[src/rtl/perceptron_pkg.sv]
// perceptron_pkg: FSM states and datapath widths shared by the perceptron sequencer
// and the perceptron/multiplication datapath.
package perceptron_pkg;
   localparam int DATA_W = 24;
   localparam int COEF_W = 16;
   typedef enum logic [2:0] {
      S_IDLE,
      S_CLEAR,
      S_RUN,
      S_WAIT_LAST,
      S_OUT,
      S_DONE
   } state_t;
endpackage

[src/rtl/seq_addr_gen.sv]
// seq_addr_gen: neuron and input-index counters producing weight/activation read addresses.
// Ports: clk/reset (async, active-high); i_clr restarts the layer; i_inc_k steps the input index;
//   i_next moves to the next neuron; i_num_in/i_num_out are the latched layer sizes;
//   o_w_addr/o_act_addr are the read addresses; o_last_k/o_last_n flag the final input/neuron.
module seq_addr_gen #(
   parameter int IN_W   = 8,
   parameter int OUT_W  = 8,
   parameter int ADDR_W = 16
) (
   input  logic              clk,
   input  logic              reset,
   input  logic              i_clr,
   input  logic              i_inc_k,
   input  logic              i_next,
   input  logic [IN_W-1:0]   i_num_in,
   input  logic [OUT_W-1:0]  i_num_out,
   output logic [ADDR_W-1:0] o_w_addr,
   output logic [ADDR_W-1:0] o_act_addr,
   output logic              o_last_k,
   output logic              o_last_n
);
   logic [IN_W-1:0]   r_k;
   logic [OUT_W-1:0]  r_n;
   logic [ADDR_W-1:0] r_base;

   // r_base tracks neuron*num_in by repeated addition, so no multiplier is needed
   always_ff @(posedge clk or posedge reset) begin
      if (reset) begin
         r_k    <= '0;
         r_n    <= '0;
         r_base <= '0;
      end else if (i_clr) begin
         r_k    <= '0;
         r_n    <= '0;
         r_base <= '0;
      end else if (i_next) begin
         r_k    <= '0;
         r_n    <= r_n + OUT_W'(1);
         r_base <= r_base + ADDR_W'(i_num_in);
      end else if (i_inc_k) begin
         r_k    <= r_k + IN_W'(1);
      end
   end

   assign o_w_addr   = r_base + ADDR_W'(r_k);
   assign o_act_addr = ADDR_W'(r_k);
   assign o_last_k   = r_k == i_num_in - IN_W'(1);
   assign o_last_n   = r_n == i_num_out - OUT_W'(1);
endmodule

[src/rtl/perceptron_sequencer.sv]
// perceptron_sequencer: drives one shared MAC datapath through a fully-connected layer.
// Ports: clk/reset (async, active-high); start/mode_in/num_in/num_out layer config (latched at start);
//   busy/done layer status; rd_en/w_addr/act_addr weight and activation SRAM reads;
//   mode/acc drive the perceptron, mac_out is its combinational result;
//   res_valid/res_ready/res_data carry one result per neuron.
// Build option: PERCEPTRON_SEQ_RELU_EN clamps negative results to zero on res_data (acc is never clamped).
module perceptron_sequencer
   import perceptron_pkg::*;
#(
   parameter int IN_W   = 8,
   parameter int OUT_W  = 8,
   parameter int ADDR_W = 16
) (
   input  logic              clk,
   input  logic              reset,
   input  logic              start,
   input  logic              mode_in,
   input  logic [IN_W-1:0]   num_in,
   input  logic [OUT_W-1:0]  num_out,
   output logic              busy,
   output logic              done,
   output logic              rd_en,
   output logic [ADDR_W-1:0] w_addr,
   output logic [ADDR_W-1:0] act_addr,
   output logic              mode,
   output logic [DATA_W-1:0] acc,
   input  logic [DATA_W-1:0] mac_out,
   output logic              res_valid,
   input  logic              res_ready,
   output logic [DATA_W-1:0] res_data
);
   state_t            r_state;
   logic [IN_W-1:0]   r_num_in;
   logic [OUT_W-1:0]  r_num_out;
   logic              r_busy, r_done, r_rd_en, r_mode, r_acc_we, r_res_valid;
   logic [DATA_W-1:0] r_acc, r_res_data, w_acc_nxt, w_res;
   logic              w_last_k, w_last_n;

   // read data lands one cycle after rd_en, so mac_out is only meaningful while r_acc_we is set
   assign w_acc_nxt = (r_state == S_CLEAR) ? '0 : r_acc_we ? mac_out : r_acc;
`ifdef PERCEPTRON_SEQ_RELU_EN
   assign w_res = w_acc_nxt[DATA_W-1] ? '0 : w_acc_nxt;
`else
   assign w_res = w_acc_nxt;
`endif

   seq_addr_gen #(.IN_W(IN_W), .OUT_W(OUT_W), .ADDR_W(ADDR_W)) u_addr (
      .clk       (clk),
      .reset     (reset),
      .i_clr     (r_state == S_IDLE && start),
      .i_inc_k   (r_state == S_RUN && !w_last_k),
      .i_next    (r_state == S_OUT && res_ready),
      .i_num_in  (r_num_in),
      .i_num_out (r_num_out),
      .o_w_addr  (w_addr),
      .o_act_addr(act_addr),
      .o_last_k  (w_last_k),
      .o_last_n  (w_last_n)
   );

   always_ff @(posedge clk or posedge reset) begin
      if (reset) begin
         r_state     <= S_IDLE;
         r_num_in    <= '0;
         r_num_out   <= '0;
         r_busy      <= 1'b0;
         r_done      <= 1'b0;
         r_rd_en     <= 1'b0;
         r_mode      <= 1'b0;
         r_acc_we    <= 1'b0;
         r_acc       <= '0;
         r_res_valid <= 1'b0;
         r_res_data  <= '0;
      end else begin
         r_acc    <= w_acc_nxt;
         r_acc_we <= r_rd_en;
         r_done   <= 1'b0;
         case (r_state)
            S_IDLE: if (start) begin
               r_mode    <= mode_in;
               r_num_in  <= num_in;
               r_num_out <= num_out;
               r_busy    <= 1'b1;
               r_done    <= num_out == '0;
               r_state   <= (num_out == '0) ? S_DONE : S_CLEAR;
            end
            S_CLEAR: if (r_num_in == '0) begin
               r_res_valid <= 1'b1;
               r_res_data  <= w_res;
               r_state     <= S_OUT;
            end else begin
               r_rd_en <= 1'b1;
               r_state <= S_RUN;
            end
            S_RUN: if (w_last_k) begin
               r_rd_en <= 1'b0;
               r_state <= S_WAIT_LAST;
            end
            S_WAIT_LAST: begin
               r_res_valid <= 1'b1;
               r_res_data  <= w_res;
               r_state     <= S_OUT;
            end
            S_OUT: if (res_ready) begin
               r_res_valid <= 1'b0;
               r_done      <= w_last_n;
               r_state     <= w_last_n ? S_DONE : S_CLEAR;
            end
            S_DONE: begin
               r_busy  <= 1'b0;
               r_state <= S_IDLE;
            end
            default: r_state <= S_IDLE;
         endcase
      end
   end

   assign busy      = r_busy;
   assign done      = r_done;
   assign rd_en     = r_rd_en;
   assign mode      = r_mode;
   assign acc       = r_acc;
   assign res_valid = r_res_valid;
   assign res_data  = r_res_data;
endmodule

[config.mk]
export PLATFORM = ihp-sg13g2
export DESIGN_NAME = perceptron_sequencer
export DESIGN_NICKNAME = d
export VERILOG_FILES = /design/src/rtl/perceptron_pkg.sv /design/src/rtl/seq_addr_gen.sv /design/src/rtl/perceptron_sequencer.sv
export SDC_FILE = /design/constraint.sdc
export NUM_CORES = 1
export LEC_CHECK = 0
export BUFFER_PORTS_ARGS = -buffer_cell sg13g2_buf_2
export CAP_MARGIN = 20
export CORE_MARGIN = 20
export CORE_UTILIZATION = 60
export DETAILED_ROUTE_END_ITERATION = 6
export PLACE_DENSITY = 0.95
export SLEW_MARGIN = 20
export SYNTH_ARGS = -nofsm -noshare
export SYNTH_HDL_FRONTEND = slang
export SYNTH_HIERARCHICAL = 1
export SYNTH_SLANG_ARGS = --single-unit
[constraint.sdc]
create_clock -name clk -period 4.8 [get_ports clk]
set_input_delay 0.24 -clock clk [delete_from_list [all_inputs] [get_ports clk]]
set_output_delay 0.24 -clock clk [all_outputs]
set_load 0.01 [all_outputs]
==> metrics, run 1 <==
antenna viol nets, final=0; WS Path Type=reg -> reg; reg2reg start=r_num_in[1]$_DFFE_PP0P_; setup_tns=0 ns; endpoints failing hold=0; Hold Crit Class=in -> reg; area delta synth->final=15.68%; Cell Area, Synth=10200 um^2; Buf/Inv on CP=0; hold_buf cts=0; port bufs=121; Post-Syn Area per Cell=18.03 um^2; gr ovfl total=0; Critical Path AT=2.63 ns; Setup WS post-layout=2.387 ns; clk buf depth=2; Synth Warn #=4; Root Driver=buf_4; Core ar.=16230 um^2; startpoint types=flip-flop; Worst R2R Setup Slack=2.39 ns; CTS clock-pin slew for the worst setup and hold paths=0.04 ns; CP required=5.01 ns; status=finished with violations; Distinct cells, synth=36; RSZ-0062 raised after global routing=false; VDD IR max=2.660 mV; flops & latches, synth=105; first-pass GRT wire length=30620 um; initial antenna violation count=0; Worst Hold End=r_num_in[7]$_DFFE_PP0P_; CTS resizes=0; gpl congestion=0.5392; DIE WIDTH=170.4 um; share of cells above drive strength 1=20.30%; CTS H-Tree Depth=4; nets=774; worst slew pin tran=0.4389 ns; Seq/Total Area, Yosys=50.41%; Tmin final=2.413 ns; Starting Density=62.89%; HPWL Detailed=15840 um; CTS tree=built; max-fanout violation count=1; Die Y=170.4 um; Post-Synthesis Cells=566; Clock Latency Late Sink=0.34 ns; WL final=19670 um; vias in the first global route=4459; leakage power=355.5 nW; commonest non-fill, non-tap cells in the layout=buf_2, dfrbpq_1, nor2b_1; hold path start=num_in[7]; crit path capture type=flip-flop; Metal2 wire length=11230 um; R2R Path End=u_addr/r_k[7]$_DFFE_PP0P_; largest net degree at the start of global routing=17; DRC Markers=0; vias after detailed routing=4410; Detailed Routing Iterations Pass 1=4; worst slack, placed=2.460 ns; CP max stage cell=dfrbpq_1; hold path depth=2; failing checks=max-fanout violations; clock sink count=105; # rows=33; Rel. slew slack=82.50%; delay-heaviest family, CP=simple AND/OR/NAND/NOR gates; n_diodes=0; Max FO, Critical Path=8; drt via density=6.008; Maximum Capacitance Violations=0; commonest non-fill, non-tap cell in the layout=buf_2; DIE AREA=29040 um^2; upper clock frequency limit=0.4144 GHz; routed len/inst=26.80 um; final clock skew=0.007011 ns; Tcrit/Tclk final=50.27%; CP max stage delay=0.26 ns; fill count=703; Tapcell Cnt=0; Metal3 Routed Length=7727 um; global-route usage over all layers=9.211%; critical path, cell by cell=or3_2, nor3_1, nor2b_1, nor2_1, mux2_1, a21oi_1, nor4_1, nor3_1, nand3_1, nor2_1, nand4_1, nor2_1, xnor2_1, nor2_1; Reg2Reg Depth=14; Metal4 WL=707 um; Setup Viol. Count Final=0; max-slew violation count=0; cts bufs inserted=17; Hold WS=0.09556 ns; Iteration-0 DRC Markers=315; # IOs=130; Top cell by count, worst path=nor2_1; Post-CTS Setup Inserts=0; Pwr per Cell Area=267.1 nW/um^2
cells in the mapped netlist:
master | number | share of area [%]
or3_2 | 1 | 0.14
nor2_2 | 1 | 0.11
nor2_1 | 58 | 4.1
buf_1 | 19 | 1.4
xnor2_1 | 36 | 5.1
a21o_1 | 29 | 3.6
nand4_1 | 4 | 0.43
nor2b_1 | 59 | 5.2
and2_1 | 11 | 0.98
and3_1 | 5 | 0.62
mux2_1 | 52 | 9.2
a21o_2 | 2 | 0.28
buf_4 | 3 | 0.43
a21oi_2 | 1 | 0.14
inv_2 | 1 | 0.071
nor3_1 | 9 | 0.80
buf_8 | 4 | 0.92
a21oi_1 | 10 | 0.89
or3_1 | 2 | 0.25
dfrbpq_1 | 105 | 50
nor4_2 | 2 | 0.43
nor2b_2 | 1 | 0.12
tielo | 1 | 0.071
and4_2 | 1 | 0.16
a221oi_1 | 4 | 0.57
nand2_2 | 1 | 0.11
nand2b_1 | 12 | 1.1
nor4_1 | 10 | 1.1
or2_1 | 5 | 0.44
inv_1 | 15 | 0.80
xor2_1 | 26 | 3.7
o21ai_1 | 20 | 1.8
buf_2 | 4 | 0.36
nand2_1 | 32 | 2.3
a22oi_1 | 6 | 0.64
nand3_1 | 14 | 1.2
flip-flops by register name, summed over array words and instances, names as in the netlist:
name           flops
r_state            3
acc               24
mode               1
rd_en              1
r_acc_we           1
res_data          24
u_addr/r_n         8
busy               1
u_addr/r_k         8
done               1
res_valid          1
u_addr/r_base     16
r_num_out          8
r_num_in           8
worst reg2reg max path: stages, from the launching register on:
cell and delay (ns):
dfrbpq_1 0.26, or3_2 0.23, nor3_1 0.17, nor2b_1 0.18, nor2_1 0.07, mux2_1 0.12
a21oi_1 0.09, nor4_1 0.08, nor3_1 0.22, nand3_1 0.17, nor2_1 0.19, nand4_1 0.22
nor2_1 0.13, xnor2_1 0.12, nor2_1 0.05
per-layer routing:
| layer | part of all wire, % | GRT usage [%] | vias to the layer above |
|---|---|---|---|
| Metal1 | - | - | 2304 |
| Metal2 | 57 | 25.22 | 1982 |
| Metal3 | 39 | 12.86 | 122 |
| Metal4 | 3.6 | 0.3012 | 2 |
| Metal5 | 0.046 | 0 | - |
cells by family after synthesis:
group / after synthesis / share of synthesized area (%)
and+or+nand+nor: 228 / 19.61
other: 1 / 0.07113
AOI/OAI and AO/OA: 72 / 7.910
buffers and inverters: 46 / 3.930
DFF: 105 / 50.41
muxes: 52 / 9.246
xor gates and xnor gates: 62 / 8.820
stage by stage:
step	std cells	power (W)	cell area [um^2]	utilization (%)
after floorplan	573	0.002368	10260	-
after CTS	734	0.003171	11800	72.75
after global routing	734	0.003312	11800	72.75
final	734	0.003153	11800	72.75
after global placement	710	0.002654	11370	70.10
after detailed placement	710	0.002704	11370	70.10
how the worst max path moves through the flow:
stage                                 start  slack, ns  depth (start not counted)                        end
global placement    r_num_in[1]$_DFFE_PP0P_       2.66                         14  u_addr/r_k[7]$_DFFE_PP0P_
global route        r_num_in[1]$_DFFE_PP0P_       2.27                         14  u_addr/r_k[7]$_DFFE_PP0P_
CTS                 r_num_in[1]$_DFFE_PP0P_       2.45                         14  u_addr/r_k[7]$_DFFE_PP0P_
detailed placement  r_num_in[1]$_DFFE_PP0P_       2.46                         14  u_addr/r_k[7]$_DFFE_PP0P_
finish              r_num_in[1]$_DFFE_PP0P_       2.39                         14  u_addr/r_k[7]$_DFFE_PP0P_
floorplan           r_num_in[1]$_DFFE_PP0P_       2.81                         14  u_addr/r_k[7]$_DFFE_PP0P_
report_power, final:
part | internal [W] | total [W] | switching [W]
sequential | 0.00158 | 0.00174 | 0.000164
clock | 0.000256 | 0.000461 | 0.000205
combinational | 0.000474 | 0.000952 | 0.000479
area by class of cell:
cell class	instances	area (um^2)	share of cell area (%)
Clock buffer	17	391.9	3.320
Tie cell	8	58.06	0.4919
Clock inverter	7	38.10	0.3228
Timing Repair Buffer	167	1432	12.13
Inverter	16	88.91	0.7532
Multi-Input combinational cell	414	4652	39.41
Sequential cell	105	5144	43.58
Power figures use the tool's default switching activity.
==> inputs of run 2 (changes only) <==
CORE_UTILIZATION = 56   (was 60)
PLACE_DENSITY = 0.93   (was 0.95)
clock period = 2.4 ns   (was 4.8 ns; I/O delays follow)
==> run 2 against run 1 <==
Effect of this change:
- the run still ends with max-fanout violations unresolved
- clock-buffer cell count is the same
- critical path depth unchanged
- combinational power up 100%
- register-to-register slack lost 2.3 ns
- fmax up 4.3%
- power grew 100%
- final cell count is 2.5% higher
- sequential power grew 100%
- largest cell class unchanged
- largest power group unchanged
==> metrics, run 2 (synthesized netlist as in run 1, its figures left out) <==
worst setup path startpoint=r_num_in[1]$_DFFE_PP0P_; leakage power=446.7 nW (+26%); Pwr per Cell Area=524.8 nW/um^2 (+96%); endpoints failing hold=0 (unchanged); DIE AREA=30620 um^2 (+5.4%); Worst R2R Setup Slack=0.09 ns (-2.30 ns); Metal4 WL=841 um (+19%); VDD IR max=5.897 mV (+120%); # rows=35 (+6.1%); DRC Markers=0 (unchanged); cts bufs inserted=17 (unchanged); final clock skew=0.006325 ns (-0.0006856 ns); dpl cell area=11380 um^2 (about the same); crit path capture type=flip-flop; CTS tree=built; Detailed Routing Iterations Pass 1=5 (+1); Reg power frac=55.0% (-0.2 points); WS Path Type=reg -> reg; Critical Path AT=2.53 ns (-0.10 ns); area delta synth->final=18.63%; HPWL Detailed=15800 um (-0.27%); commonest non-fill, non-tap cells in the layout=buf_2, dfrbpq_1, nor2b_1; commonest non-fill, non-tap cell in the layout=buf_2; Hold Crit Class=in -> reg; Root Driver=buf_4; Metal2 wire length=10910 um (-2.8%); port bufs=121 (unchanged); global-route usage over all layers=8.924% (-0.29 points); first-pass GRT wire length=31760 um (+3.7%); Metal2 global-route usage=23.61% (-1.6 points); non-filler instance count after layout=752 (+2.5%); largest net degree at the start of global routing=17 (unchanged); # IOs=130 (unchanged); Die Y=175.0 um (+2.7%); worst slew pin tran=0.4477 ns (+0.008872 ns); R2R Path End=u_addr/r_k[7]$_DFFE_PP0P_; fill count=788 (+12%); Metal3 Use GR=13.26% (+0.39 points); Max FO, Critical Path=8 (unchanged); startpoint types=flip-flop; status=finished with violations; clock sink count=105 (unchanged); Maximum Capacitance Violations=0 (unchanged); Starting Density=57.39% (-5.5 points); gpl congestion=0.5760 (+6.8%); reg2reg start=r_num_in[1]$_DFFE_PP0P_; Tmin final=2.314 ns (-0.09916 ns); Reg2Reg Depth=14 (unchanged); antenna viol nets, final=0 (unchanged); Critical Path End=u_addr/r_k[7]$_DFFE_PP0P_; CP required=2.62 ns (-2.39 ns); internal power=0.004630 W (+100%); WL final=20510 um (+4.3%); DP Cell Count=710 (unchanged); clk buf depth=2 (unchanged); P_sw=0.001722 W (+100%); post-route cell area=12110 um^2 (+2.6%); drt via density=6.148 (+2.3%); initial antenna violation count=0 (unchanged); max-fanout violation count=1 (unchanged); failing checks=max-fanout violations; RSZ-0062 raised after global routing=true; routed len/inst=27.28 um (+1.8%); Iteration-0 DRC Markers=251 (-20%); upper clock frequency limit=0.4322 GHz (+4.3%); GR peak layer=Metal2; Tcrit/Tclk final=96.41% (+46 points); DIE WIDTH=175.0 um (+2.7%); vias after detailed routing=4623 (+4.8%); Core ar.=17780 um^2 (+9.6%); Tapcell Cnt=0 (unchanged); Metal3 Routed Length=8756 um (+13%); vias in the first global route=4664 (+4.6%); CTS clock-pin slew for the worst setup and hold paths=0.04 ns (about the same); final total power=0.006353 W (+100%); CTS H-Tree Depth=4 (unchanged); switching share of total power=27.11% (+0.23 points); Clock Latency Late Sink=0.34 ns (about the same); combinational share of power=30.5% (+0.3 points); Setup Viol. Count Final=0 (unchanged); Rel. slew slack=82.14% (-0.35 points); gr ovfl total=0 (unchanged); n_diodes=0 (unchanged); max-slew violation count=0 (unchanged); Metal4 usage=0.07379% (-0.23 points); clock group share of total power=14.6% (about the same); nets=792 (+2.3%); share of cells above drive strength 1=20.48% (+0.18 points)
## run 2: through the flow
stage / TNS, ns / hold slack [ns] / worst slack, ns / util, %
after floorplan: 0 / 0.2276 / 0.4106 / -
after global placement: 0 / 0.2311 / 0.2558 / 64.00
after detailed placement: 0 / 0.2179 / 0.01823 / 64.00
after CTS: 0 / 0.04013 / 0.03825 / 68.02
after global routing: -0.07108 / 0.02377 / -0.04468 / 68.08
final: 0 / 0.05148 / 0.08607 / 68.08
## run 2: cell type report
| class | count | area, um^2 | share of cell area, % |
|---|---|---|---|
| Clock buffer | 17 | 391.9 | 3.237 |
| Clock inverter | 7 | 38.10 | 0.3147 |
| Inverter | 16 | 88.91 | 0.7344 |
| Multi-Input combinational cell | 414 | 4663 | 38.52 |
| Sequential cell | 105 | 5144 | 42.49 |
| Tie cell | 8 | 58.06 | 0.4796 |
| Timing Repair Buffer | 185 | 1722 | 14.22 |
## run 2: repair_timing
item / in CTS / in global routing
hold buffers: 17 / 0
setup endpoints to repair: 1 / 2
endpoints found under the hold margin: 17 / 0
resized for setup: 1 / 1
setup buffers: 0 / 1
pin swaps: 0 / 1
## run 2: worst min path at each step
stage	to	cells past startpoint	start
2_1_floorplan	r_acc_we$_DFF_PP0_	0	rd_en$_DFFE_PP0P_
3_3_place_gp	r_acc_we$_DFF_PP0_	0	rd_en$_DFFE_PP0P_
3_5_place_dp	r_acc_we$_DFF_PP0_	0	rd_en$_DFFE_PP0P_
4_1_cts	acc[14]$_DFF_PP0_	3	mac_out[14]
5_1_grt	acc[2]$_DFF_PP0_	3	mac_out[2]
6_report	acc[4]$_DFF_PP0_	3	mac_out[4]
## run 2: layer usage
metal   up-vias  share of wire [%]
Metal5        -                  0
Metal4        0                4.1
Metal3      158                 43
Metal2     2133                 53
Metal1     2332                  -
## run 2: critical path, cell delays in order (launching register included)
cell and delay, ns:
dfrbpq_1 0.25, or3_2 0.23, nor3_1 0.18, nor2b_1 0.18, nor2_1 0.08, mux2_1 0.12
a21oi_1 0.08, nor4_1 0.08, nor3_2 0.16, nand3_1 0.18, nor2_2 0.13, nand4_1 0.19
nor2_1 0.17, xnor2_1 0.12, nor2_1 0.04
## run 2: power by group through the flow
stage | clock network [W] | logic, W | registers, W
final | 0.000924 | 0.00193 | 0.00349
after global routing | 0.00100 | 0.00211 | 0.00354
after CTS | 0.000943 | 0.00193 | 0.00349
after detailed placement | 0 | 0.00190 | 0.00351
after global placement | 0 | 0.00182 | 0.00349
after floorplan | 0 | 0.00124 | 0.00350
==> inputs of run 3 (changes only) <==
CORE_UTILIZATION = 45   (was 56)
PLACE_DENSITY = default   (was 0.93)
PLACE_DENSITY_LB_ADDON = 0.05   (was default)
SYNTH_HIERARCHICAL = default   (was 1)
==> run 3 against run 2 <==
Effect of this change:
- flip-flop and latch count stayed put
- setup slack improved by 0.17 ns
- the flow still finishes with violations (max-fanout violations)
- global-route usage decreased by 1.2 points
- design area is 4.7% higher
- routed wire length is 7.8% higher
- critical endpoint is now w_addr[15]
- power increased by 14%
==> metrics, run 3 <==
final clock skew=0.006329 ns (+0.000003860 ns); commonest cells in the netlist=dfrbpq_1, nor2_1, a21oi_1, o21ai_1, buf_1; share of the synthesized area in the top cell type=46.95% (-3.5 points); endpoints failing hold=0 (unchanged); Tmin final=2.149 ns (-0.1650 ns); worst slew pin tran=0.4295 ns (-0.01821 ns); CTS clock-pin slew for the worst setup and hold paths=0.03 ns (about the same); VDD IR max=12.22 mV (+110%); vias after detailed routing=5058 (+9.4%); hold_buf cts=6 (-11); leakage power=750.3 nW (+68%); first-pass GRT wire length=34800 um (+9.6%); n_diodes=0 (unchanged); nets=867 (+9.5%); clock sink count=105 (unchanged); gr ovfl total=0 (unchanged); gpl congestion=0.5496 (-4.6%); Maximum Capacitance Violations=0 (unchanged); Root Driver=buf_8; Detailed Routing Iterations Pass 1=4 (-1); Distinct cells, synth=36 (unchanged); clk buf depth=2 (unchanged); startpoint types=flip-flop; upper clock frequency limit=0.4654 GHz (+7.7%); Synth Warn #=1 (-3); status=finished with violations; Post-Synthesis Cells=671 (+19%); failing checks=max-fanout violations; DIE WIDTH=196.0 um (+12%); post-synth top area cell=dfrbpq_1; Synth area leaders=dfrbpq_1, nor2_1, xnor2_1; Cell Area, Synth=10960 um^2 (+7.4%); port bufs=121 (unchanged); commonest non-fill, non-tap cell in the layout=buf_2; share of cells above drive strength 1=18.38% (-2.1 points); Seq/Total Area, Yosys=46.95% (-3.5 points); Clock Latency Late Sink=0.30 ns (-0.04 ns); commonest non-fill, non-tap cells in the layout=buf_2, dfrbpq_1, nor2_1; area delta synth->final=15.67%; Rel. slew slack=82.87% (+0.73 points); DP Cell Count=797 (+12%); Critical Path AT=2.03 ns (-0.50 ns); WL final=22120 um (+7.8%); Post-Syn Area per Cell=16.33 um^2 (-9.4%); Setup Viol. Count Final=0 (unchanged); flops & latches, synth=105 (unchanged); multi-input combinational cell area=4897 um^2 (+5.0%); Post-CTS Setup Inserts=0 (unchanged); Pwr per Cell Area=569.4 nW/um^2 (+8.5%); Tcrit/Tclk final=89.54% (-6.9 points); max-slew violation count=0 (unchanged); Max FO, Critical Path=6 (-2); CP required=2.28 ns (-0.34 ns); fill count=1329 (+69%); Synth Flop Type=dfrbpq_1; drt via density=6.116 (-0.51%); # rows=40 (+14%); global-route usage over all layers=7.767% (-1.2 points); CTS H-Tree Depth=4 (unchanged); initial antenna violation count=0 (unchanged); largest net degree at the start of global routing=17 (unchanged); final total power=0.007215 W (+14%); max-fanout violation count=1 (unchanged); RSZ-0062 raised after global routing=false; CTS tree=built; DRC Markers=0 (unchanged); DIE AREA=38430 um^2 (+25%); most frequent cell after synthesis=dfrbpq_1; cts bufs inserted=17 (unchanged); vias in the first global route=5293 (+13%); antenna viol nets, final=0 (unchanged); HPWL Detailed=17680 um (+12%); # IOs=130 (unchanged); setup_tns=0 ns (unchanged); Reg area=5144 um^2 (unchanged); Hold Crit Class=in -> reg; WS Path Type=reg -> out; routed len/inst=26.74 um (-1.9%); Die Y=196.0 um (+12%); crit path capture type=primary output; Starting Density=46.59% (-11 points); Tapcell Cnt=0 (unchanged); Iteration-0 DRC Markers=250 (-0.40%); Core ar.=23510 um^2 (+32%); CTS resizes=0 (-1); non-filler instance count after layout=827 (+10%)
-- run 3: cell count changes in the layout (fill, tap and decap cells not counted), moves of 10 or more --
cell / previous run / this run
nor2b_1: 59 / 33
nor3_1: 8 / 31
a21oi_1: 10 / 48
nand4_1: 4 / 14
o21ai_1: 20 / 43
nor2_1: 57 / 75
buf_8: 16 / 1
buf_1: 44 / 64
nand3_1: 14 / 25
dlygate4sd3_1: 17 / 6
buf_16: 0 / 16
mux2_1: 52 / 20
-- run 3: logic make-up after synthesis --
group,Yosys count,synth area share [%]
XOR/XNOR,53,7.022
multiplexers,21,3.495
AO/OA/AOI/OAI,139,13.16
flip-flops,105,46.95
buffers and inverters,88,8.281
other,1,0.06625
AND/OR/NAND/NOR,264,21.02
-- run 3: power breakdown --
part / switching, W / internal, W
Sequential: 0.000337 / 0.00321
Combinational: 0.00117 / 0.000985
Clock: 0.000511 / 0.00101
Total: 0.00202 / 0.00520
-- run 3: worst paths after layout --
path	from	end	slack, ns	cells past startpoint
max reg2reg	r_num_in[0]$_DFFE_PP0P_	res_data[21]$_DFFE_PP0P_	0.67	8
max in group asynchronous	reset	r_num_in[3]$_DFFE_PP0P_	1.48	5
max	u_addr.r_base[1]$_DFFE_PP0P_	w_addr[15]	0.25	9
min	num_in[6]	r_num_in[6]$_DFFE_PP0P_	0.02	2
min reg2reg	rd_en$_DFFE_PP0P_	r_acc_we$_DFF_PP0_	0.23	0
min in group asynchronous	reset	res_data[15]$_DFFE_PP0P_	0.17	2
-- run 3: per-layer routing --
layer | up-vias | GRT usage (%) | wire length [um]
Metal3 | 83 | 12.89 | 10350
Metal1 | 2645 | - | -
Metal4 | 0 | 0 | 413
Metal2 | 2330 | 18.81 | 11360
Metal5 | - | 0 | 0
-- run 3: area by class of cell --
class / instances / area share [%]
sequential: 105 / 40.59
multi-input combinational: 477 / 38.65
timing repair buffer: 191 / 13.10
clock buffer: 17 / 5.914
inverter: 22 / 0.9880
tie: 8 / 0.4582
clock inverter: 7 / 0.3007
-- run 3: metrics by stage --
| step | setup slack (ns) | utilization (%) | instance area, um^2 | hold WS, ns |
|---|---|---|---|---|
| final | 0.2511 | 53.89 | 12670 | 0.01912 |
| after global routing | 0.04369 | 53.89 | 12670 | 0.0005469 |
| after CTS | 0.2523 | 53.89 | 12670 | 0.008694 |
| after detailed placement | 0.5763 | 50.12 | 11790 | 0.2318 |
| after global placement | 0.6308 | 50.12 | 11790 | 0.2149 |
| after floorplan | 0.2670 | - | 11010 | 0.2156 |
-- run 3: worst max-delay path, cell delays in order (launching register included) --
cell      delay, ns
dfrbpq_1       0.21
buf_1          0.15
a22oi_1        0.11
o21ai_1        0.25
a221oi_1       0.17
o21ai_1        0.26
and3_1         0.30
nand2_2        0.09
xnor2_1        0.10
buf_2          0.09
